Note: the PDK is modified. The flow below ran on IHP SG13G2 with a modified .lib file, in which the cells' delays, pin capacitances and power were randomly rescaled. The results are therefore not those of the original IHP SG13G2. The other PDK files (.lef, .gds, wire RC) are unchanged.

[src/rtl/fetch_hazard_sequencer_if.sv]
// Fetch/issue bundle between the instruction memory, the MEM-stage branch
// resolution and the decode stage.
//   pc            fetch address to instruction memory
//   fetch_instr   word returned combinationally for pc
//   branch_taken  MEM stage: issued branch is taken (always 1 for B)
//   branch_target MEM stage: target, valid with branch_taken
//   issue_instr   IF/ID instruction register
//   issue_valid   1 = issue_instr is a real fetched instruction, 0 = bubble
//   stalling      1 = pc was held by the last edge (data hazard or shadow)
// master: the sequencer. slave: memory / pipeline environment.
interface fetch_hazard_sequencer_if;
    logic [63:0] pc;
    logic [31:0] fetch_instr;
    logic        branch_taken;
    logic [63:0] branch_target;
    logic [31:0] issue_instr;
    logic        issue_valid;
    logic        stalling;

    modport master (
        output pc, issue_instr, issue_valid, stalling,
        input  fetch_instr, branch_taken, branch_target
    );

    modport slave (
        input  pc, issue_instr, issue_valid, stalling,
        output fetch_instr, branch_taken, branch_target
    );
endinterface

[src/rtl/fetch_hazard_sequencer.sv]
// Fetch stage of the 5-stage ARMv8 pipeline: owns the PC and the IF/ID
// register, decodes each fetched word and inserts NOP bubbles for RAW hazards
// (no forwarding) and for the shadow of CBZ/B while the branch resolves in MEM.
// Ports:
//   clk    rising-edge clock
//   rst_n  asynchronous active-low reset
//   bus    fetch_hazard_sequencer_if.master (pc, fetch_instr, branch_*,
//          issue_instr, issue_valid, stalling)
module fetch_hazard_sequencer #(
    parameter int unsigned ALU_DEPTH     = 2,
    parameter int unsigned LOAD_DEPTH    = 3,
    parameter int unsigned BRANCH_SHADOW = 3,
    parameter logic [31:0] NOP_WORD      = 32'h8B1F03FF
) (
    input logic                      clk,
    input logic                      rst_n,
    fetch_hazard_sequencer_if.master bus
);

    localparam int unsigned CntW = $clog2(BRANCH_SHADOW + 1);

    typedef enum logic {StRun, StShadow} state_e;

    state_e            state_q;
    logic [63:0]       pc_q;
    logic [31:0]       issue_instr_q;
    logic              issue_valid_q;
    logic              stalling_q;
    logic [CntW-1:0]   cnt_q;
    logic              taken_q;
    logic [63:0]       target_q;

    // Scoreboard entry k describes the instruction issued k+1 edges ago.
    logic              sb_vld_q  [LOAD_DEPTH];
    logic [4:0]        sb_rd_q   [LOAD_DEPTH];
    logic              sb_load_q [LOAD_DEPTH];

    logic [31:0] fw;
    assign fw = bus.fetch_instr;

    // Opcode classes; R-type constants are the 12-bit forms of the 11-bit field.
    logic is_ldur, is_stur, is_rtype, is_itype, is_cbz, is_b;
    assign is_ldur  = (fw[31:21] == 11'h7C2);
    assign is_stur  = (fw[31:21] == 11'h7C0);
    assign is_rtype = ({fw[31:21], 1'b0} inside {12'h8B0, 12'hCB0, 12'h8A0, 12'hAA0});
    assign is_itype = (fw[31:24] == 8'hB2) || (fw[31:22] == 10'h34D);
    assign is_cbz   = (fw[31:24] == 8'hB4);
    assign is_b     = (fw[31:26] == 6'h05);

    logic       dst_vld, src_a_vld, src_b_vld, is_load, is_branch;
    logic [4:0] dst, src_a, src_b;

    always_comb begin
        dst_vld   = 1'b0;
        dst       = fw[4:0];
        src_a_vld = 1'b0;
        src_a     = fw[9:5];
        src_b_vld = 1'b0;
        src_b     = fw[20:16];
        is_load   = 1'b0;
        is_branch = 1'b0;
        if (is_ldur) begin
            dst_vld   = 1'b1;
            src_a_vld = 1'b1;
            is_load   = 1'b1;
        end else if (is_stur) begin
            src_a_vld = 1'b1;
            src_b_vld = 1'b1;
            src_b     = fw[4:0];
        end else if (is_rtype) begin
            dst_vld   = 1'b1;
            src_a_vld = 1'b1;
            src_b_vld = 1'b1;
        end else if (is_itype) begin
            dst_vld   = 1'b1;
            src_a_vld = 1'b1;
        end else if (is_cbz) begin
            src_a_vld = 1'b1;
            src_a     = fw[4:0];
            is_branch = 1'b1;
        end else if (is_b) begin
            is_branch = 1'b1;
        end
        // XZR is never a real producer or consumer.
        if (dst == 5'd31)   dst_vld   = 1'b0;
        if (src_a == 5'd31) src_a_vld = 1'b0;
        if (src_b == 5'd31) src_b_vld = 1'b0;
    end

    // A producer only blocks while it is younger than its result latency.
    logic hazard;
    always_comb begin
        hazard = 1'b0;
        for (int unsigned k = 0; k < LOAD_DEPTH; k++) begin
            if (sb_vld_q[k] && (k < (sb_load_q[k] ? LOAD_DEPTH : ALU_DEPTH))) begin
                if ((src_a_vld && (src_a == sb_rd_q[k])) ||
                    (src_b_vld && (src_b == sb_rd_q[k]))) begin
                    hazard = 1'b1;
                end
            end
        end
    end

    logic issue_real;
    assign issue_real = (state_q == StRun) && !hazard;

    always_ff @(posedge clk or negedge rst_n) begin
        if (!rst_n) begin
            state_q       <= StRun;
            pc_q          <= '0;
            issue_instr_q <= NOP_WORD;
            issue_valid_q <= 1'b0;
            stalling_q    <= 1'b0;
            cnt_q         <= '0;
            taken_q       <= 1'b0;
            target_q      <= '0;
            for (int unsigned k = 0; k < LOAD_DEPTH; k++) begin
                sb_vld_q[k]  <= 1'b0;
                sb_rd_q[k]   <= '0;
                sb_load_q[k] <= 1'b0;
            end
        end else begin
            sb_vld_q[0]  <= issue_real && dst_vld;
            sb_rd_q[0]   <= dst;
            sb_load_q[0] <= is_load;
            for (int unsigned k = 1; k < LOAD_DEPTH; k++) begin
                sb_vld_q[k]  <= sb_vld_q[k-1];
                sb_rd_q[k]   <= sb_rd_q[k-1];
                sb_load_q[k] <= sb_load_q[k-1];
            end

            case (state_q)
                StRun: begin
                    if (hazard) begin
                        issue_instr_q <= NOP_WORD;
                        issue_valid_q <= 1'b0;
                        stalling_q    <= 1'b1;
                    end else begin
                        issue_instr_q <= fw;
                        issue_valid_q <= 1'b1;
                        stalling_q    <= 1'b0;
                        if (is_branch) begin
                            // PC stays on the branch until it resolves.
                            state_q <= StShadow;
                            cnt_q   <= CntW'(BRANCH_SHADOW);
                            taken_q <= 1'b0;
                        end else begin
                            pc_q <= pc_q + 64'd4;
                        end
                    end
                end
                StShadow: begin
                    issue_instr_q <= NOP_WORD;
                    issue_valid_q <= 1'b0;
                    stalling_q    <= 1'b1;
                    cnt_q         <= cnt_q - CntW'(1);
                    if (cnt_q == CntW'(1)) begin
                        state_q <= StRun;
                        taken_q <= 1'b0;
                        if (bus.branch_taken) begin
                            pc_q <= bus.branch_target;
                        end else if (taken_q) begin
                            pc_q <= target_q;
                        end else begin
                            pc_q <= pc_q + 64'd4;
                        end
                    end else if (bus.branch_taken) begin
                        taken_q  <= 1'b1;
                        target_q <= bus.branch_target;
                    end
                end
                default: state_q <= StRun;
            endcase
        end
    end

    assign bus.pc          = pc_q;
    assign bus.issue_instr = issue_instr_q;
    assign bus.issue_valid = issue_valid_q;
    assign bus.stalling    = stalling_q;

endmodule
[src/flat_wrapper.sv]
// flat-port wrapper written by rule: the top's interface ports become plain ports
module fetch_hazard_sequencer_flat 
#(
    parameter int unsigned ALU_DEPTH     = 2,
    parameter int unsigned LOAD_DEPTH    = 3,
    parameter int unsigned BRANCH_SHADOW = 3,
    parameter logic [31:0] NOP_WORD      = 32'h8B1F03FF
)
  (clk, rst_n, bus_pc, bus_issue_instr, bus_issue_valid, bus_stalling, bus_fetch_instr, bus_branch_taken, bus_branch_target);
  fetch_hazard_sequencer_if bus_i ();
  input logic clk;
  input logic rst_n;
  output wire logic [$bits(bus_i.pc)-1:0] bus_pc;
  output wire logic [$bits(bus_i.issue_instr)-1:0] bus_issue_instr;
  output wire logic [$bits(bus_i.issue_valid)-1:0] bus_issue_valid;
  output wire logic [$bits(bus_i.stalling)-1:0] bus_stalling;
  input wire logic [$bits(bus_i.fetch_instr)-1:0] bus_fetch_instr;
  input wire logic [$bits(bus_i.branch_taken)-1:0] bus_branch_taken;
  input wire logic [$bits(bus_i.branch_target)-1:0] bus_branch_target;
  assign bus_pc = bus_i.pc;
  assign bus_issue_instr = bus_i.issue_instr;
  assign bus_issue_valid = bus_i.issue_valid;
  assign bus_stalling = bus_i.stalling;
  assign bus_i.fetch_instr = bus_fetch_instr;
  assign bus_i.branch_taken = bus_branch_taken;
  assign bus_i.branch_target = bus_branch_target;
  fetch_hazard_sequencer #(.ALU_DEPTH(ALU_DEPTH), .LOAD_DEPTH(LOAD_DEPTH), .BRANCH_SHADOW(BRANCH_SHADOW), .NOP_WORD(NOP_WORD)) u_core (.clk(clk), .rst_n(rst_n), .bus(bus_i));
endmodule
[config.mk]
export PLATFORM = ihp-sg13g2
export DESIGN_NAME = fetch_hazard_sequencer_flat
export DESIGN_NICKNAME = d
export VERILOG_FILES = /design/src/rtl/fetch_hazard_sequencer_if.sv /design/src/rtl/fetch_hazard_sequencer.sv /design/src/flat_wrapper.sv
export SDC_FILE = /design/constraint.sdc
export NUM_CORES = 1
export LEC_CHECK = 0
export BUFFER_PORTS_ARGS = -buffer_cell sg13g2_buf_2
export CORE_AREA = 22 22 240 243
export CTS_CLUSTER_DIAMETER = 40
export DETAILED_ROUTE_END_ITERATION = 10
export DIE_AREA = 0 0 262 265
export LIB_FILES = /design/modified/sg13g2_stdcell_typ_1p20V_25C.lib
export PLACE_DENSITY_LB_ADDON = 0.08
export SETUP_SLACK_MARGIN = 0.02
export SYNTH_ARGS = -nofsm -noshare
export SYNTH_HDL_FRONTEND = slang
export SYNTH_SLANG_ARGS = --single-unit
[constraint.sdc]
create_clock -name clk -period 2.66 [get_ports clk]
set_input_delay 0.399 -clock clk [delete_from_list [all_inputs] [get_ports clk]]
set_output_delay 0.399 -clock clk [all_outputs]
set_load 0.01 [all_outputs]
[ihp-sg13g2_excerpts/config.mk]
# From ihp-sg13g2/config.mk (excerpt)
# A value set with ?= is a default, which the design's own settings replace.
export DONT_USE_CELLS += \
sg13g2_lgcp_1 \
sg13g2_sighold \
sg13g2_slgcp_1 \
sg13g2_dfrbp_2
export IO_PLACER_V ?= Metal2
export IO_PLACER_H ?= Metal3
export CORE_MARGIN ?= 17.5
export PLACE_DENSITY ?= 0.65
export MIN_ROUTING_LAYER    ?= Metal2
export MAX_ROUTING_LAYER    ?= Metal5
[ihp-sg13g2_excerpts/tech.lef]
# From ihp-sg13g2/lef/sg13g2_tech.lef (excerpt)
LAYER Metal1
  TYPE ROUTING ;
  DIRECTION HORIZONTAL ;
  PITCH 0.42 ;
  WIDTH 0.16 ;
END Metal1
LAYER Metal2
  TYPE ROUTING ;
  DIRECTION VERTICAL ;
  PITCH 0.48 ;
  WIDTH 0.20 ;
END Metal2
LAYER Metal3
  TYPE ROUTING ;
  DIRECTION HORIZONTAL ;
  PITCH 0.42 ;
  WIDTH 0.20 ;
END Metal3
LAYER Metal4
  TYPE ROUTING ;
  DIRECTION VERTICAL ;
  PITCH 0.48 ;
  WIDTH 0.20 ;
END Metal4
LAYER Metal5
  TYPE ROUTING ;
  DIRECTION HORIZONTAL ;
  PITCH 0.42 ;
  WIDTH 0.20 ;
END Metal5
# From ihp-sg13g2/lef/sg13g2_stdcell.lef (excerpt)
SITE CoreSite
  CLASS CORE ;
  SIZE 0.48 BY 3.78 ;
END CoreSite
[ihp-sg13g2_excerpts/setRC.tcl]
# From ihp-sg13g2/setRC.tcl (excerpt)
# Resistance in kohm and capacitance in pF, per um of wire. Final timing uses extracted values instead.
set_layer_rc -layer Metal2 -resistance 2.53519E-03 -capacitance 1.69121E-04
set_layer_rc -layer Metal3 -resistance 1.54329E-03 -capacitance 1.82832E-04
set_layer_rc -layer Metal4 -resistance 6.31424E-04 -capacitance 1.66454E-04
set_layer_rc -layer Metal5 -resistance 6.84051E-04 -capacitance 8.57431E-05
set_wire_rc -signal -resistance 2.07259E-03 -capacitance 1.73072E-04
set_wire_rc -clock -resistance 2.48603E-03 -capacitance 1.44812E-04
[ihp-sg13g2_excerpts/modified/cells.lib]
/* Modified .lib (not the original IHP SG13G2 values) */
/* Excerpt of the modified library that the flow read. Cells: for some kinds of gate, the type with
   the most instances after synthesis of run 1. Some cells of the worst setup path after layout of
   run 1 are included. Delay tables are given for some arcs of that path, cut to the rows and
   columns near its slews and loads. Where several tables fit an arc's edges, the slowest sets its
   delay; tables that set no delay on this path are left out. Further tables are examples, with
   their first few index points only. Everything else is left out. */
/* /design/modified/sg13g2_stdcell_typ_1p20V_25C.lib (modified) */
library (sg13g2_stdcell_typ_1p20V_25C) {
  delay_model : table_lookup;
  capacitive_load_unit (1,pf);
  leakage_power_unit : "1pW";
  time_unit : "1ns";
  voltage_unit : "1V";
  input_threshold_pct_fall : 50;
  input_threshold_pct_rise : 50;
  nom_voltage : 1.2;
  output_threshold_pct_fall : 50;
  output_threshold_pct_rise : 50;
  slew_lower_threshold_pct_fall : 20;
  slew_lower_threshold_pct_rise : 20;
  slew_upper_threshold_pct_fall : 80;
  slew_upper_threshold_pct_rise : 80;
  power_lut_template (POWER_7x7ds1) {
    variable_1 : input_transition_time;
    variable_2 : total_output_net_capacitance;
  }
  lu_table_template (TIMING_DELAY_7x7ds1) {
    variable_1 : input_net_transition;
    variable_2 : total_output_net_capacitance;
  }
  power_lut_template (passive_POWER_7x1ds1) {
    variable_1 : input_transition_time;
  }
  cell (sg13g2_a22oi_1) {
    area : 10.8486;
    cell_leakage_power : 69.4325;
    pin (Y) {
      direction : "output";
      function : "!((A1*A2)+(B1*B2))";
      timing () {
        related_pin : "A2";
        timing_sense : negative_unate;
        timing_type : combinational;
        when : "(A1 * B1)";
        cell_fall (TIMING_DELAY_7x7ds1) {
          index_1 ("0.0186, 0.0966, 0.174");
          index_2 ("0.001, 0.0234, 0.039");
          values ( \
            "0.0532205, 0.157687, 0.228312", \
            "0.0864282, 0.198752, 0.269819", \
            "0.10902, 0.234678, 0.308344" \
          );
        }
      }
    }
    pin (A1) {
      direction : "input";
      capacitance : 0.00316568;
    }
    pin (A2) {
      direction : "input";
      capacitance : 0.0031576;
    }
    pin (B1) {
      direction : "input";
      capacitance : 0.00309863;
    }
    pin (B2) {
      direction : "input";
      capacitance : 0.0030757;
    }
  }
  cell (sg13g2_and2_1) {
    area : 9.072;
    cell_leakage_power : 90.8226;
    pin (X) {
      direction : "output";
      function : "(A*B)";
      timing () {
        related_pin : "A";
        timing_sense : positive_unate;
        timing_type : combinational;
        cell_rise (TIMING_DELAY_7x7ds1) {
          index_1 ("0.0186, 0.0966");
          index_2 ("0.001, 0.0234");
          values ( \
            "0.0676235, 0.137784", \
            "0.100457, 0.17161" \
          );
        }
      }
    }
    pin (A) {
      direction : "input";
      capacitance : 0.00294937;
    }
    pin (B) {
      direction : "input";
      capacitance : 0.0029419;
    }
  }
  cell (sg13g2_buf_1) {
    area : 7.2576;
    cell_leakage_power : 48.5395;
    pin (X) {
      direction : "output";
      function : "A";
    }
    pin (A) {
      direction : "input";
      capacitance : 0.00201442;
    }
  }
  cell (sg13g2_buf_8) {
    area : 23.5872;
    pin (X) {
      direction : "output";
      function : "A";
      timing () {
        related_pin : "A";
        timing_sense : positive_unate;
        timing_type : combinational;
        cell_rise (TIMING_DELAY_7x7ds1) {
          index_1 ("0.0186, 0.0966, 0.174");
          index_2 ("0.001, 0.1872");
          values ( \
            "0.0676032, 0.15574", \
            "0.113351, 0.202911", \
            "0.143114, 0.23505" \
          );
        }
      }
    }
    pin (A) {
      direction : "input";
      capacitance : 0.00762354;
    }
  }
  cell (sg13g2_dfrbpq_1) {
    area : 48.9888;
    cell_leakage_power : 357.361;
    pin (Q) {
      direction : "output";
      function : "IQ";
      timing () {
        related_pin : "CLK";
        timing_sense : non_unate;
        timing_type : rising_edge;
        cell_rise (TIMING_DELAY_7x7ds1) {
          index_1 ("0.0186, 0.0966, 0.174");
          index_2 ("0.001, 0.0234");
          values ( \
            "0.148496, 0.210478", \
            "0.184189, 0.246717", \
            "0.208574, 0.270987" \
          );
        }
      }
    }
    pin (CLK) {
      direction : "input";
      capacitance : 0.00288047;
      internal_power () {
        rise_power (passive_POWER_7x1ds1) {
          index_1 ("0.0186, 0.0966");
          values ( \
            "0.0119305, 0.0115133" \
          );
        }
      }
    }
    pin (D) {
      direction : "input";
      capacitance : 0.0014764;
    }
    pin (RESET_B) {
      direction : "input";
      capacitance : 0.00529013;
    }
    ff (IQ,IQN) {
      clear : "RESET_B'";
      clocked_on : "CLK";
      next_state : "D";
    }
  }
  cell (sg13g2_inv_1) {
    area : 5.4432;
    cell_leakage_power : 44.7323;
    pin (Y) {
      direction : "output";
      function : "!(A)";
      timing () {
        related_pin : "A";
        timing_sense : negative_unate;
        timing_type : combinational;
        cell_fall (TIMING_DELAY_7x7ds1) {
          index_1 ("0.0186, 0.0966, 0.174");
          index_2 ("0.0234, 0.039, 0.0648");
          values ( \
            "0.109665, 0.162044, 0.24856", \
            "0.179132, 0.236333, 0.324763", \
            "0.23088, 0.298181, 0.394984" \
          );
        }
      }
    }
    pin (A) {
      direction : "input";
      capacitance : 0.00226529;
    }
  }
  cell (sg13g2_mux2_1) {
    area : 18.144;
    cell_leakage_power : 194.608;
    pin (X) {
      direction : "output";
      function : "(!S*A0)+(S*A1)";
      timing () {
        related_pin : "A0";
        timing_sense : positive_unate;
        timing_type : combinational;
        cell_rise (TIMING_DELAY_7x7ds1) {
          index_1 ("0.0186, 0.0966, 0.174");
          index_2 ("0.001, 0.0234, 0.039");
          values ( \
            "0.0909821, 0.172309, 0.223429", \
            "0.13188, 0.213591, 0.264821", \
            "0.159711, 0.24245, 0.293845" \
          );
        }
      }
      internal_power () {
        related_pin : "S";
        rise_power (POWER_7x7ds1) {
          index_1 ("0.0186, 0.0966");
          index_2 ("0.001, 0.0234");
          values ( \
            "0.0120721, 0.0125783", \
            "0.0119506, 0.0124312" \
          );
        }
      }
    }
    pin (A0) {
      direction : "input";
      capacitance : 0.00250249;
    }
    pin (A1) {
      direction : "input";
      capacitance : 0.00259615;
    }
    pin (S) {
      direction : "input";
      capacitance : 0.00454528;
    }
  }
  cell (sg13g2_nand2_1) {
    area : 7.2576;
    cell_leakage_power : 53.6221;
    pin (Y) {
      direction : "output";
      function : "!(A*B)";
    }
    pin (A) {
      direction : "input";
      capacitance : 0.00242418;
    }
    pin (B) {
      direction : "input";
      capacitance : 0.00250162;
    }
  }
  cell (sg13g2_nand2_2) {
    area : 10.8864;
    pin (Y) {
      direction : "output";
      function : "!(A*B)";
      timing () {
        related_pin : "B";
        timing_sense : negative_unate;
        timing_type : combinational;
        cell_rise (TIMING_DELAY_7x7ds1) {
          index_1 ("0.0186, 0.0966");
          index_2 ("0.001, 0.0468");
          values ( \
            "0.0381497, 0.140003", \
            "0.0755977, 0.206931" \
          );
        }
      }
    }
    pin (A) {
      direction : "input";
      capacitance : 0.00469696;
    }
    pin (B) {
      direction : "input";
      capacitance : 0.00479903;
    }
  }
  cell (sg13g2_nor2_1) {
    area : 7.2576;
    cell_leakage_power : 34.8279;
    pin (Y) {
      direction : "output";
      function : "!(A+B)";
      timing () {
        related_pin : "A";
        timing_sense : negative_unate;
        timing_type : combinational;
        cell_rise (TIMING_DELAY_7x7ds1) {
          index_1 ("0.0186, 0.0966, 0.174");
          index_2 ("0.001, 0.0234");
          values ( \
            "0.0482401, 0.198855", \
            "0.0754522, 0.234646", \
            "0.0902382, 0.265875" \
          );
        }
      }
    }
    pin (A) {
      direction : "input";
      capacitance : 0.00304068;
    }
    pin (B) {
      direction : "input";
      capacitance : 0.00291906;
    }
  }
  cell (sg13g2_o21ai_1) {
    area : 9.072;
    cell_leakage_power : 115.242;
    pin (Y) {
      direction : "output";
      function : "!((A1+A2)*B1)";
      timing () {
        related_pin : "A2";
        timing_sense : negative_unate;
        timing_type : combinational;
        cell_rise (TIMING_DELAY_7x7ds1) {
          index_1 ("0.0186, 0.0966, 0.174, 0.3294");
          index_2 ("0.001, 0.0234");
          values ( \
            "0.0883105, 0.32671", \
            "0.132725, 0.380508", \
            "0.163898, 0.43306", \
            "0.208872, 0.530753" \
          );
        }
      }
      internal_power () {
        related_pin : "B1";
        rise_power (POWER_7x7ds1) {
          index_1 ("0.0186, 0.0966, 0.174");
          index_2 ("0.001, 0.0234");
          values ( \
            "0.00155353, 0.00202463", \
            "0.00141284, 0.00180812", \
            "0.00154886, 0.00167542" \
          );
        }
      }
    }
    pin (A1) {
      direction : "input";
      capacitance : 0.0034727;
    }
    pin (A2) {
      direction : "input";
      capacitance : 0.00344082;
    }
    pin (B1) {
      direction : "input";
      capacitance : 0.00330592;
    }
  }
  cell (sg13g2_or3_1) {
    area : 12.7008;
    cell_leakage_power : 80.4692;
    pin (X) {
      direction : "output";
      function : "(A+B+C)";
    }
    pin (A) {
      direction : "input";
      capacitance : 0.00215321;
    }
    pin (B) {
      direction : "input";
      capacitance : 0.00209793;
    }
    pin (C) {
      direction : "input";
      capacitance : 0.00199456;
    }
  }
  cell (sg13g2_or4_1) {
    area : 14.5152;
    pin (X) {
      direction : "output";
      function : "(A+B+C+D)";
      timing () {
        related_pin : "C";
        timing_sense : positive_unate;
        timing_type : combinational;
        cell_rise (TIMING_DELAY_7x7ds1) {
          index_1 ("0.0186, 0.0966");
          index_2 ("0.001, 0.0234");
          values ( \
            "0.067006, 0.138064", \
            "0.108935, 0.180729" \
          );
        }
      }
    }
    pin (A) {
      direction : "input";
      capacitance : 0.00214792;
    }
    pin (B) {
      direction : "input";
      capacitance : 0.00207263;
    }
    pin (C) {
      direction : "input";
      capacitance : 0.00204544;
    }
    pin (D) {
      direction : "input";
      capacitance : 0.0019773;
    }
  }
  cell (sg13g2_xor2_1) {
    area : 14.5152;
    cell_leakage_power : 140.461;
    pin (X) {
      direction : "output";
      function : "(A^B)";
      timing () {
        related_pin : "A";
        timing_sense : non_unate;
        timing_type : combinational;
        cell_rise (TIMING_DELAY_7x7ds1) {
          index_1 ("0.0186, 0.0966, 0.174");
          index_2 ("0.001, 0.0234, 0.039");
          values ( \
            "0.060488, 0.196387, 0.289464", \
            "0.0899598, 0.23048, 0.32386", \
            "0.107996, 0.259179, 0.35334" \
          );
        }
      }
    }
    pin (A) {
      direction : "input";
      capacitance : 0.00574527;
    }
    pin (B) {
      direction : "input";
      capacitance : 0.00513561;
    }
  }
}
(results with the modified .lib)
# --- Cells and area after synthesis of run 1, for the excerpt's cell types ---
synth_cell_usage:
  columns: ["cell", "count", "area_um2"]
  rows:
  - ["dfrbpq_1", 187, 9160.9]
  - ["o21ai_1", 141, 1279.2]
  - ["buf_1", 109, 791.1]
  - ["a22oi_1", 95, 1030.6]
  - ["nand2_1", 80, 580.6]
  - ["inv_1", 76, 413.7]
  - ["mux2_1", 70, 1270.1]
  - ["nor2_1", 69, 500.8]
  - ["and2_1", 27, 244.9]
  - ["or3_1", 13, 165.1]
  - ["xor2_1", 10, 145.2]
  - ["or4_1", 7, 101.6]
  - ["buf_8", 6, 141.5]
  - ["nand2_2", 3, 32.7]
  - ["types not in the excerpt (18)", 350, 3804.8]
  - ["total", 1243, 19662.7]

# --- Worst setup path after layout of run 1, arc by arc ---
# Extracted parasitics: loads include the wires, and delays are computed at the effective capacitance, not at the whole load.
layout_launch:
  path_kind: "register to register"
  launch_clk_at_ns: 0.4471
layout_arcs:
  columns: ["cell", "pins", "edge_in_out", "input_wire_delay_ns", "input_slew_ns", "load_pF", "arc_delay_ns"]
  rows:
  - ["dfrbpq_1", "CLK->Q", "rise->rise", 0.0000, 0.0364, 0.0192, 0.2070]
  - ["inv_1", "A->Y", "rise->fall", 0.0002, 0.0814, 0.0292, 0.1862]
  - ["a22oi_1", "A2->Y", "fall->rise", 0.0002, 0.1538, 0.0070, 0.1577]
  - ["nand4_1", "B->Y", "rise->fall", 0.0001, 0.1168, 0.0144, 0.3319]
  - ["o21ai_1", "A2->Y", "fall->rise", 0.0003, 0.2969, 0.0041, 0.2421]
  - ["nand4_1", "B->Y", "rise->fall", 0.0000, 0.1774, 0.0043, 0.2244]
  - ["buf_1", "A->X", "fall->fall", 0.0000, 0.1557, 0.0088, 0.1462]
  - ["nand2_2", "B->Y", "fall->rise", 0.0001, 0.0483, 0.0135, 0.0831]
  - ["or4_1", "C->X", "rise->rise", 0.0002, 0.0684, 0.0168, 0.1439]
  - ["buf_2", "A->X", "rise->rise", 0.0003, 0.0836, 0.0439, 0.1855]
  - ["buf_8", "A->X", "rise->rise", 0.0011, 0.1192, 0.0269, 0.1345]
  - ["a22oi_1", "A2->Y", "rise->fall", 0.0004, 0.0373, 0.0108, 0.1078]
  - ["o21ai_1", "A2->Y", "fall->rise", 0.0001, 0.1169, 0.0025, 0.1579]
layout_capture:
  arrival_ns: 2.7587
  required_time_ns: 2.9697
  setup_slack_ns: 0.2110

(results with the modified .lib)
==> impl_results.md, run 1 <==
* Die Wd at 262 µm
* Most used routing layer: Metal2
* Crit path kind: flop to flop
* Number of library cell types mapped by synthesis at 32
* Global route total overflow at 0
* Drt wl/cell at 32.5 µm
* GRT Metal2 Usage at 0.232
* Detailed placement HPWL at 40500 µm
* Worst EP required at 2970 ps
* Total GRT Usage at 0.0961
* Number of H-tree levels at 5
* Nature of the critical path endpoint: flop
* P_leak at 798 nW
* Post-Place Worst Slack at -311 ps
* Metal3 global-route usage at 0.159
* Worst R2R Setup Slack at 210 ps
* Tap Cells at 0
* Hold Crit Class: input pin to flop
* Fin crit period at 2450 ps
* Share of cells above drive strength 1 at 0.195
* Non-Filler Instances at 1574
* Worst skew pair latency at 450 ps
* Worst Tran Pin Value at 547 ps
* Worst R2R Path Depth at 12
* Commonest non-fill, non-tap cell in the layout: buf_2
* Syn_nets at 1342
* DRT Pass-1 Iters at 4
* CTS max path bufs at 3
* Yosys top cell by area: dfrbpq_1
* Filler cell count at 2801
* IO Pins at 197
* Max-fanout violation count at 1
* Starting Density at 0.412
* Clock Pin Slew Worst Setup and Hold Paths at 40 ps
* Crit path to: u_core.bus.pc[38]
* Initial DRC count at 523
* Worst Clk Skew at 7.72 ps
* Post-synthesis sequential element count at 187
* Total wire length at 51100 µm
* Ys flop type: dfrbpq_1
* Gpl congestion at 0.562
* Final setup violation count at 0
* Syn avg cell area at 15.8 µm²
* Antenna fix cells at 0
* CP max-delay cell: nand4_1
* Die Area at 69400 µm²
* Cts hold-fix bufs at 0
* Fmax at 408 MHz
* Layout area overhead at 21.4%
* Crit Reg-Reg Startpoint: u_core.sb_rd_q[13]
* Antenna violations before repair at 0
* Synth Instances at 1243
* Synth top area share at 0.466
* Worst relative slew slack at 0.782
* Pin count of the biggest net entering global routing at 17
* Reg2reg end: u_core.bus.pc[38]
* Max-Cap Viols at 0
* Status: finished with violations
* Hold Vio Cnt, Final at 0
* Via count at 10100
* CP max FO at 8
* Critical path cell sequence: inv_1, a22oi_1, nand4_1, o21ai_1, nand4_1, buf_1, nand2_2, or4_1, buf_2, buf_8, a22oi_1, o21ai_1
* PortBufs at 196
* Worst setup path startpoint: u_core.sb_rd_q[13]
* GRT Metal4 Usage at 0.000762
* Setup WS post-layout at 211 ps
* Vias in the first global route at 10500
* Global-route wire length before repair at 76400 µm
* Crit share post-route at 0.921
* Synthesis Warnings at 1
* Largest cells by area after synthesis: dfrbpq_1, o21ai_1, mux2_1, a22oi_1, buf_1
* CTS sink cnt at 187
* Crit path DAT at 2760 ps
* Commonest non-fill, non-tap cells in the layout: buf_2, dfrbpq_1, buf_1
* Placed cells at 1517
* RSZ-0062 raised after global routing: false
* Core area at 47800 µm²
* Vias per cell at 6.43
* Mapped Area at 19700 µm²
* CTS tree: built
* Layout net count at 1670
* Total power divided by cell area at 515 nW/µm²
* FP Rows at 58
* CTS Root Cell: buf_8
* Die height at 265 µm
* Routed Antenna Nets at 0
* Worst vdd ir at 17.5 mV
* CP peak stage delay at 330 ps
* Setup crit start kind: flop
* Min Hold Slack at 93.1 ps
* DRC at 0
* Fin. max-slew vios at 0
* CTS buffer count at 49
* Failing checks: max-fanout violations
* Sequential share of the synthesized area at 0.466
[worst min path at each step]
stage	start	endpoint	cells after the start
after global placement	u_core.sb_load_q[2]	u_core.sb_load_q[1]	0
final	bus_fetch_instr[3]	u_core.sb_rd_q[13]	1
after floorplan	u_core.sb_load_q[1]	u_core.sb_load_q[0]	0
after detailed placement	u_core.sb_load_q[2]	u_core.sb_load_q[1]	0
after CTS	bus_fetch_instr[3]	u_core.sb_rd_q[13]	1
after global routing	bus_fetch_instr[3]	u_core.sb_rd_q[13]	1
[report_power, final]
part           internal [mW]  switching (mW)
clock                   1.56           0.921
sequential              5.75           0.582
combinational           1.65            1.82
total                   8.96            3.33
[flip-flops by register name, summed over array words and instances (netlist names)]
signal,count
u_core.bus.issue_instr,32
u_core.bus.issue_valid,1
u_core.target_q,64
u_core.bus.stalling,1
u_core.sb_rd_q,15
u_core.cnt_q,2
u_core.state_q,1
u_core.bus.pc,64
u_core.taken_q,1
u_core.sb_vld_q,3
u_core.sb_load_q,3
[metrics by stage]
step	cell area [µm²]	util	power [mW]	setup TNS [ps]
6_report	23900	0.500	12.3	0
5_1_grt	23900	0.500	12.9	0
4_1_cts	23800	0.499	12.4	0
3_5_place_dp	22300	0.466	9.88	-14880
3_3_place_gp	22300	0.466	9.84	-13610
2_1_floorplan	19700	-	8.40	0
[timing repair]
item                                   in CTS  in global routing
setup endpoints to repair                   0                  6
endpoints found under the hold margin       0                  0
setup buffers                               0                  3
gates resized for setup                     0                  1
[Yosys cell counts (10+ instances only)]
cell      instances
nand3_1          65
a21oi_1          23
buf_1           109
nand3b_1         24
a221oi_1         13
mux2_1           70
a22oi_1          95
or2_1            11
o21ai_1         141
nor3_1           20
xor2_1           10
and4_1           13
nand2b_1         41
buf_4            10
buf_2            14
dfrbpq_1        187
nor2_1           69
a21o_1           37
nor4_1           14
and2_1           27
nand2_1          80
or3_1            13
inv_1            76
nand4_1          36
[critical path: cells and delay by family, from the launching register on]
family	cells	cell delay (ps)
AND/OR/NAND/NOR	4	770
AO/OA/AOI/OAI	4	670
buffers and inverters	4	660
flip-flops	1	210
[cell families after synthesis]
logic type,share of synthesized area
and+or+nand+nor,0.212
DFF,0.466
xor gates and xnor gates,0.0133
buffers and inverters,0.0827
AOI/OAI and AO/OA,0.162
muxes,0.0646
[final cells by class]
type,instances,area (µm²),share of cell area
Timing Repair Buffer,416,3830,0.160
Clock buffer,54,1580,0.0660
Sequential cell,187,9160,0.384
Inverter,77,421,0.0176
Multi-Input combinational cell,840,8890,0.372
[per-layer routing]
layer / wire, µm / up-vias
Metal5: 0 / -
Metal4: 1060 / 0
Metal3: 24100 / 165
Metal2: 25900 / 4753
Metal1: - / 5197
Power figures use the tool's default switching activity.
==> inputs of run 2 (changes only) <==
- BUFFER_PORTS_ARGS: -buffer_cell sg13g2_buf_2 -> not set
- DONT_BUFFER_PORTS: not set -> 1
(results with the modified .lib)
==> run 2 against run 1 <==
The run still ends with max-fanout violations unresolved. Global-route usage is 0.29 points lower. Utilization is 4.1 points lower. Power decreased by 3.8%. Register-to-register slack better by 60 ps. First-iteration DRC count fell by 16%. Via count is 7.4% lower. Cell area decreased by 8.2%. Critical endpoint unchanged. Largest cell class unchanged.
==> impl_results.md, run 2 (synthesis gave the netlist of run 1 again) <==
* Crit path to: u_core.bus.pc[38]
* Total wire length at 49700 µm (-2.7%)
* Setup crit start kind: flop
* Failing checks: max-fanout violations
* P_sw at 3.15 mW (-5.3%)
* Initial DRC count at 439 (-16%)
* DRC at 0 (unchanged)
* Clock Pin Slew Worst Setup and Hold Paths at 40 ps (about the same)
* Gpl congestion at 0.555 (-1.2%)
* CTS tree: built
* IO Pins at 197 (unchanged)
* Commonest non-fill, non-tap cells in the layout: dfrbpq_1, o21ai_1, buf_1
* GRT Metal2 Usage at 0.226 (-0.00603)
* Vias in the first global route at 9624 (-8.7%)
* Worst vdd ir at 6.84 mV (-61%)
* CP max FO at 6 (-2)
* Final setup violation count at 0 (unchanged)
* Global route total overflow at 0 (unchanged)
* Nature of the critical path endpoint: flop
* Flop pwr share at 0.553 (+0.038)
* Status: finished with violations
* Worst Tran Pin Value at 740 ps (+193 ps)
* PortBufs at 0 (-100%)
* Critical path cell sequence: and3_1, nand4_1, buf_1, or4_2, nor3_1, nand2_1, or3_1, o21ai_1, o21ai_1, o21ai_1
* DRT Pass-1 Iters at 5 (+1)
* Layout net count at 1429 (-14%)
* Share of cells above drive strength 1 at 0.0788 (-0.116)
* Crit share post-route at 0.899 (-0.0212)
* Fin crit period at 2390 ps (-56.5 ps)
* Crit Reg-Reg Startpoint: u_core.bus.pc[15]
* Core area at 47800 µm² (unchanged)
* Max-Cap Viols at 0 (unchanged)
* Die Area at 69400 µm² (unchanged)
* Internal at 8.67 mW (-3.2%)
* Via count at 9367 (-7.4%)
* Tap Cells at 0 (unchanged)
* CTS Root Cell: buf_8
* Total Neg Setup Slack at 0 ps (unchanged)
* FP Rows at 58 (unchanged)
* CP max-delay cell: or4_2
* CTS sink cnt at 187 (unchanged)
* Max-fanout violation count at 1 (unchanged)
* Clock power frac at 0.208 (+0.006)
* GRT Metal4 Usage at 0.00146 (+0.000699)
* Layout area overhead at 11.5%
* Hold Crit Class: input pin to flop
* Total power divided by cell area at 539 nW/µm² (+4.7%)
* RSZ-0062 raised after global routing: false
* Worst skew pair latency at 450 ps (about the same)
* Worst R2R Setup Slack at 270 ps (+60 ps)
* Metal3 global-route usage at 0.153 (-0.00596)
* Global-route wire length before repair at 73400 µm (-3.8%)
* CTS buffer count at 49 (unchanged)
* Most common cell on crit path: o21ai_1
* CP peak stage delay at 370 ps (+40 ps)
* Worst R2R Path Depth at 10 (-2)
* Routed Antenna Nets at 0 (unchanged)
* Crit path DAT at 2690 ps (-70 ps)
* Vias per cell at 7.03 (+9.3%)
* Total GRT Usage at 0.0932 (-0.00286)
* CTS max path bufs at 3 (unchanged)
* Antenna violations before repair at 0 (unchanged)
* Number of H-tree levels at 5 (unchanged)
* Combinational share of power at 0.239 (-0.044)
* Commonest non-fill, non-tap cell in the layout: dfrbpq_1
* Detailed placement HPWL at 36900 µm (-9.1%)
* Die Wd at 262 µm (unchanged)
* Most used routing layer: Metal2
* Switch share at 0.266 (-0.00428)
* Drt wl/cell at 37.3 µm (+15%)
* Starting Density at 0.412 (unchanged)
* P_leak at 847 nW (+6.2%)
* Reg2reg end: u_core.bus.pc[38]
* Fmax at 418 MHz (+2.4%)
* Worst setup path startpoint: u_core.bus.pc[15]
* Crit path kind: flop to flop
* Antenna fix cells at 0 (unchanged)
* Fin. max-slew vios at 0 (unchanged)
* Non-Filler Instances at 1333 (-15%)
* Die height at 265 µm (unchanged)
* Pin count of the biggest net entering global routing at 188 (+171)
* Worst relative slew slack at 0.705 (-0.0770)
* Worst EP required at 2960 ps (about the same)
* Placed cells at 1246 (-18%)
* Hold Vio Cnt, Final at 0 (unchanged)
* Worst Clk Skew at 5.90 ps (-1.82 ps)
## run 2: cell types whose count changed in the layout (fill, tap and decap cells not counted), sizes merged
cell and delta:
dlygate4sd3 +25, buf -266
## run 2: metal layers
layer / wire length, µm / share of wire / up-vias
Metal1: - / - / 4700
Metal2: 25300 / 0.51 / 4509
Metal3: 23200 / 0.47 / 156
Metal4: 1150 / 0.023 / 2
Metal5: 23 / 0.00046 / -
## run 2: worst min path at each step
stage,startpoint,endpoint,depth (start not counted)
final,bus_fetch_instr[23],u_core.bus.issue_instr[23],1
after global routing,bus_fetch_instr[14],u_core.bus.issue_instr[14],1
after CTS,bus_fetch_instr[10],u_core.bus.issue_instr[10],1
after detailed placement,u_core.sb_load_q[2],u_core.sb_load_q[1],0
after global placement,u_core.sb_load_q[2],u_core.sb_load_q[1],0
after floorplan,u_core.sb_load_q[1],u_core.sb_load_q[0],0
## run 2: repair_timing
action,4_1_cts,5_1_grt
setup buffers,0,8
gates resized for setup,0,4
endpoints found under the hold margin,24,6
hold buffers,19,6
endpoints found under the setup margin,0,58
## run 2: area by class of cell
cell class	instances	area (µm²)
inverters	77	421
clock buffers	54	1580
fillers	2871	25900
repair buffers	175	1860
multi-input cells	840	8910
flip-flops and latches	187	9160
## run 2: per-stage QoR
stage	utilization	cell area [µm²]	hold WS [ps]	power [mW]	worst slack [ps]
6_report	0.459	21900	38.1	11.8	267
3_5_place_dp	0.415	19800	175	9.42	-135
5_1_grt	0.459	21900	0.386	12.4	25.6
3_3_place_gp	0.415	19800	175	9.38	-99.2
4_1_cts	0.455	21700	3.70	11.9	68.7
2_1_floorplan	-	19700	174	8.40	149
## run 2: power by group through the flow
| stage | Combinational (mW) | Sequential [mW] | Clock (mW) |
|---|---|---|---|
| 2_1_floorplan | 2.19 | 6.21 | 0 |
| 3_3_place_gp | 2.78 | 6.61 | 0 |
| 3_5_place_dp | 2.81 | 6.61 | 0 |
| 4_1_cts | 2.83 | 6.58 | 2.50 |
| 5_1_grt | 3.14 | 6.69 | 2.62 |
| 6_report | 2.82 | 6.54 | 2.46 |
## run 2: critical path: cells and delay by family, from the launching register on
kind	cells	cell delay [ps]
AOI/OAI and AO/OA	3	280
DFF	1	250
and+or+nand+nor	6	1570
buffers and inverters	1	140
==> inputs of run 3 (changes only) <==
- CORE_AREA: 22 22 240 243 -> 22 22 252 232
- DIE_AREA: 0 0 262 265 -> 0 0 274 254
(results with the modified .lib)
==> run 3 against run 2 <==
The flow still finishes with violations (max-fanout violations). Setup slack got worse by 43 ps. Critical path depth stayed put. Fmax shrank 1.8%. Combinational power about the same.
==> impl_results.md, run 3 (synthesis gave the netlist of run 1 again) <==
* Routed Antenna Nets at 0 (unchanged)
* CP max-delay cell: or4_2
* Fmax at 411 MHz (-1.8%)
* DRC at 0 (unchanged)
* Max-Cap Viols at 0 (unchanged)
* Die Area at 69600 µm² (+0.24%)
* CTS tree: built
* Most common cell on crit path: nand4_1
* Core area at 47800 µm² (about the same)
* Max-fanout violation count at 1 (unchanged)
* Total wire length at 49600 µm (-0.14%)
* Layout net count at 1433 (+0.28%)
* Via count at 9343 (-0.26%)
* Status: finished with violations
* Clock Pin Slew Worst Setup and Hold Paths at 40 ps (about the same)
* Antenna fix cells at 0 (unchanged)
* Worst EP required at 3000 ps (+40 ps)
* Worst vdd ir at 6.74 mV (-1.5%)
* Final core occ at 0.459 (about the same)
* Commonest non-fill, non-tap cells in the layout: dfrbpq_1, o21ai_1, buf_1
* Nature of the critical path endpoint: flop
* Detailed placement HPWL at 36700 µm (-0.46%)
* Antenna violations before repair at 0 (unchanged)
* Vias per cell at 6.99 (-0.55%)
* Hold Crit Class: input pin to asynchronous set/reset pin
* Failing checks: max-fanout violations
* Flop pwr share at 0.554 (about the same)
* P_sw at 3.13 mW (-0.58%)
* CTS max path bufs at 3 (unchanged)
* Die height at 254 µm (-4.2%)
* Worst Tran Pin Value at 426 ps (-314 ps)
* CP peak stage delay at 310 ps (-60 ps)
* CTS sink cnt at 187 (unchanged)
* DRT Pass-1 Iters at 4 (-1)
* Crit share post-route at 0.916 (+0.0161)
* Initial DRC count at 387 (-12%)
* Die Wd at 274 µm (+4.6%)
* Total power divided by cell area at 538 nW/µm² (-0.26%)
* Combinational share of power at 0.237 (-0.002)
* Worst skew pair latency at 450 ps (about the same)
* Share of cells above drive strength 1 at 0.0755 (-0.00323)
* Hold Vio Cnt, Final at 0 (unchanged)
* Critical path cell sequence: and4_1, nand4_1, buf_1, or4_2, nor4_2, and2_1, nand4_1, or3_1, o21ai_1, a21o_1
* Setup crit start kind: flop
* IO Pins at 197 (unchanged)
* Global-route wire length before repair at 74500 µm (+1.4%)
* Fin. max-slew vios at 0 (unchanged)
* Crit path kind: flop to flop
* P_leak at 848 nW (+0.11%)
* Number of H-tree levels at 5 (unchanged)
* RSZ-0062 raised after global routing: false
* Total GRT Usage at 0.0929 (-0.000268)
* Commonest non-fill, non-tap cell in the layout: dfrbpq_1
* PortBufs at 0 (unchanged)
* Starting Density at 0.411 (about the same)
* CTS buffer count at 49 (unchanged)
* Switch share at 0.265 (-0.000832)
* Global route total overflow at 0 (unchanged)
* Drt wl/cell at 37.1 µm (-0.44%)
* Fin crit period at 2440 ps (+42.9 ps)
* FP Rows at 55 (-5.2%)
* Vias in the first global route at 9898 (+2.8%)
* Pin count of the biggest net entering global routing at 188 (unchanged)
* Gpl congestion at 0.525 (-5.4%)
* Tap Cells at 0 (unchanged)
* Layout area overhead at 11.5% (about the same)
* Worst Clk Skew at 9.02 ps (+3.12 ps)
* Internal at 8.66 mW (-0.16%)
* Min Hold Slack at 71.0 ps (+32.9 ps)
* Clock power frac at 0.209 (about the same)
* CP max FO at 6 (unchanged)
* Final setup violation count at 0 (unchanged)
* Worst relative slew slack at 0.830 (+0.125)
* Crit path DAT at 2770 ps (+80 ps)
* CTS Root Cell: buf_8
-- run 3: power by group through the flow --
| stage | registers (mW) | clock network [mW] | logic [mW] |
|---|---|---|---|
| after detailed placement | 6.59 | 0 | 2.78 |
| after global placement | 6.59 | 0 | 2.75 |
| after global routing | 6.67 | 2.63 | 3.12 |
| after CTS | 6.56 | 2.50 | 2.80 |
| after floorplan | 6.21 | 0 | 2.19 |
| final | 6.53 | 2.47 | 2.79 |
-- run 3: repair_timing --
action / 4_1_cts / 5_1_grt
endpoints found under the hold margin: 26 / 9
hold buffers: 21 / 9
pin swaps: 1 / 12
setup endpoints to repair: 1 / 17
setup buffers: 0 / 9
gates resized for setup: 0 / 6
-- run 3: area by class of cell --
cell class	count	area (µm²)
clock buffers	54	1580
repair buffers	179	1860
multi-input cells	840	8910
flip-flops and latches	187	9160
fillers	2855	25900
inverters	77	421
-- run 3: path summary, 6_finish.rpt --
path,start,end,slack (ps),cells past startpoint
setup / recovery,u_core.bus.pc[4],u_core.bus.pc[63],220,10
hold / removal,rst_n,u_core.target_q[35],70,0
setup reg to reg,u_core.bus.pc[4],u_core.bus.pc[63],220,10
hold reg to reg,u_core.sb_load_q[1],u_core.sb_load_q[0],180,0
max in group asynchronous,rst_n,u_core.bus.pc[56],2430,0
min in group clk,bus_branch_taken,u_core.bus.pc[1],70,1
-- run 3: metrics by stage --
| step | power (mW) | instances | cell area [µm²] | worst slack (ps) | setup TNS, ps |
|---|---|---|---|---|---|
| after floorplan | 8.40 | 1243 | 19700 | 149 | 0 |
| after global placement | 9.35 | 1244 | 19700 | -156 | -6060 |
| after detailed placement | 9.37 | 1244 | 19700 | -232 | -12070 |
| after CTS | 11.9 | 1319 | 21700 | 37.1 | 0 |
| after global routing | 12.4 | 1337 | 21900 | 25.7 | 0 |
| final | 11.8 | 1337 | 21900 | 225 | 0 |
-- run 3: critical path: cells and delay by family (launching register included) --
kind | cells | cell delay, ps
DFF | 1 | 260
and+or+nand+nor | 7 | 1710
AOI/OAI and AO/OA | 2 | 220
buffers and inverters | 1 | 150
-- run 3: per-layer routing --
layer	GRT usage	wire [µm]	vias up	part of all wire
Metal5	0	0	-	0
Metal2	0.211	24200	4484	0.49
Metal4	0.000930	906	0	0.018
Metal1	-	-	4701	-
Metal3	0.165	24500	158	0.49
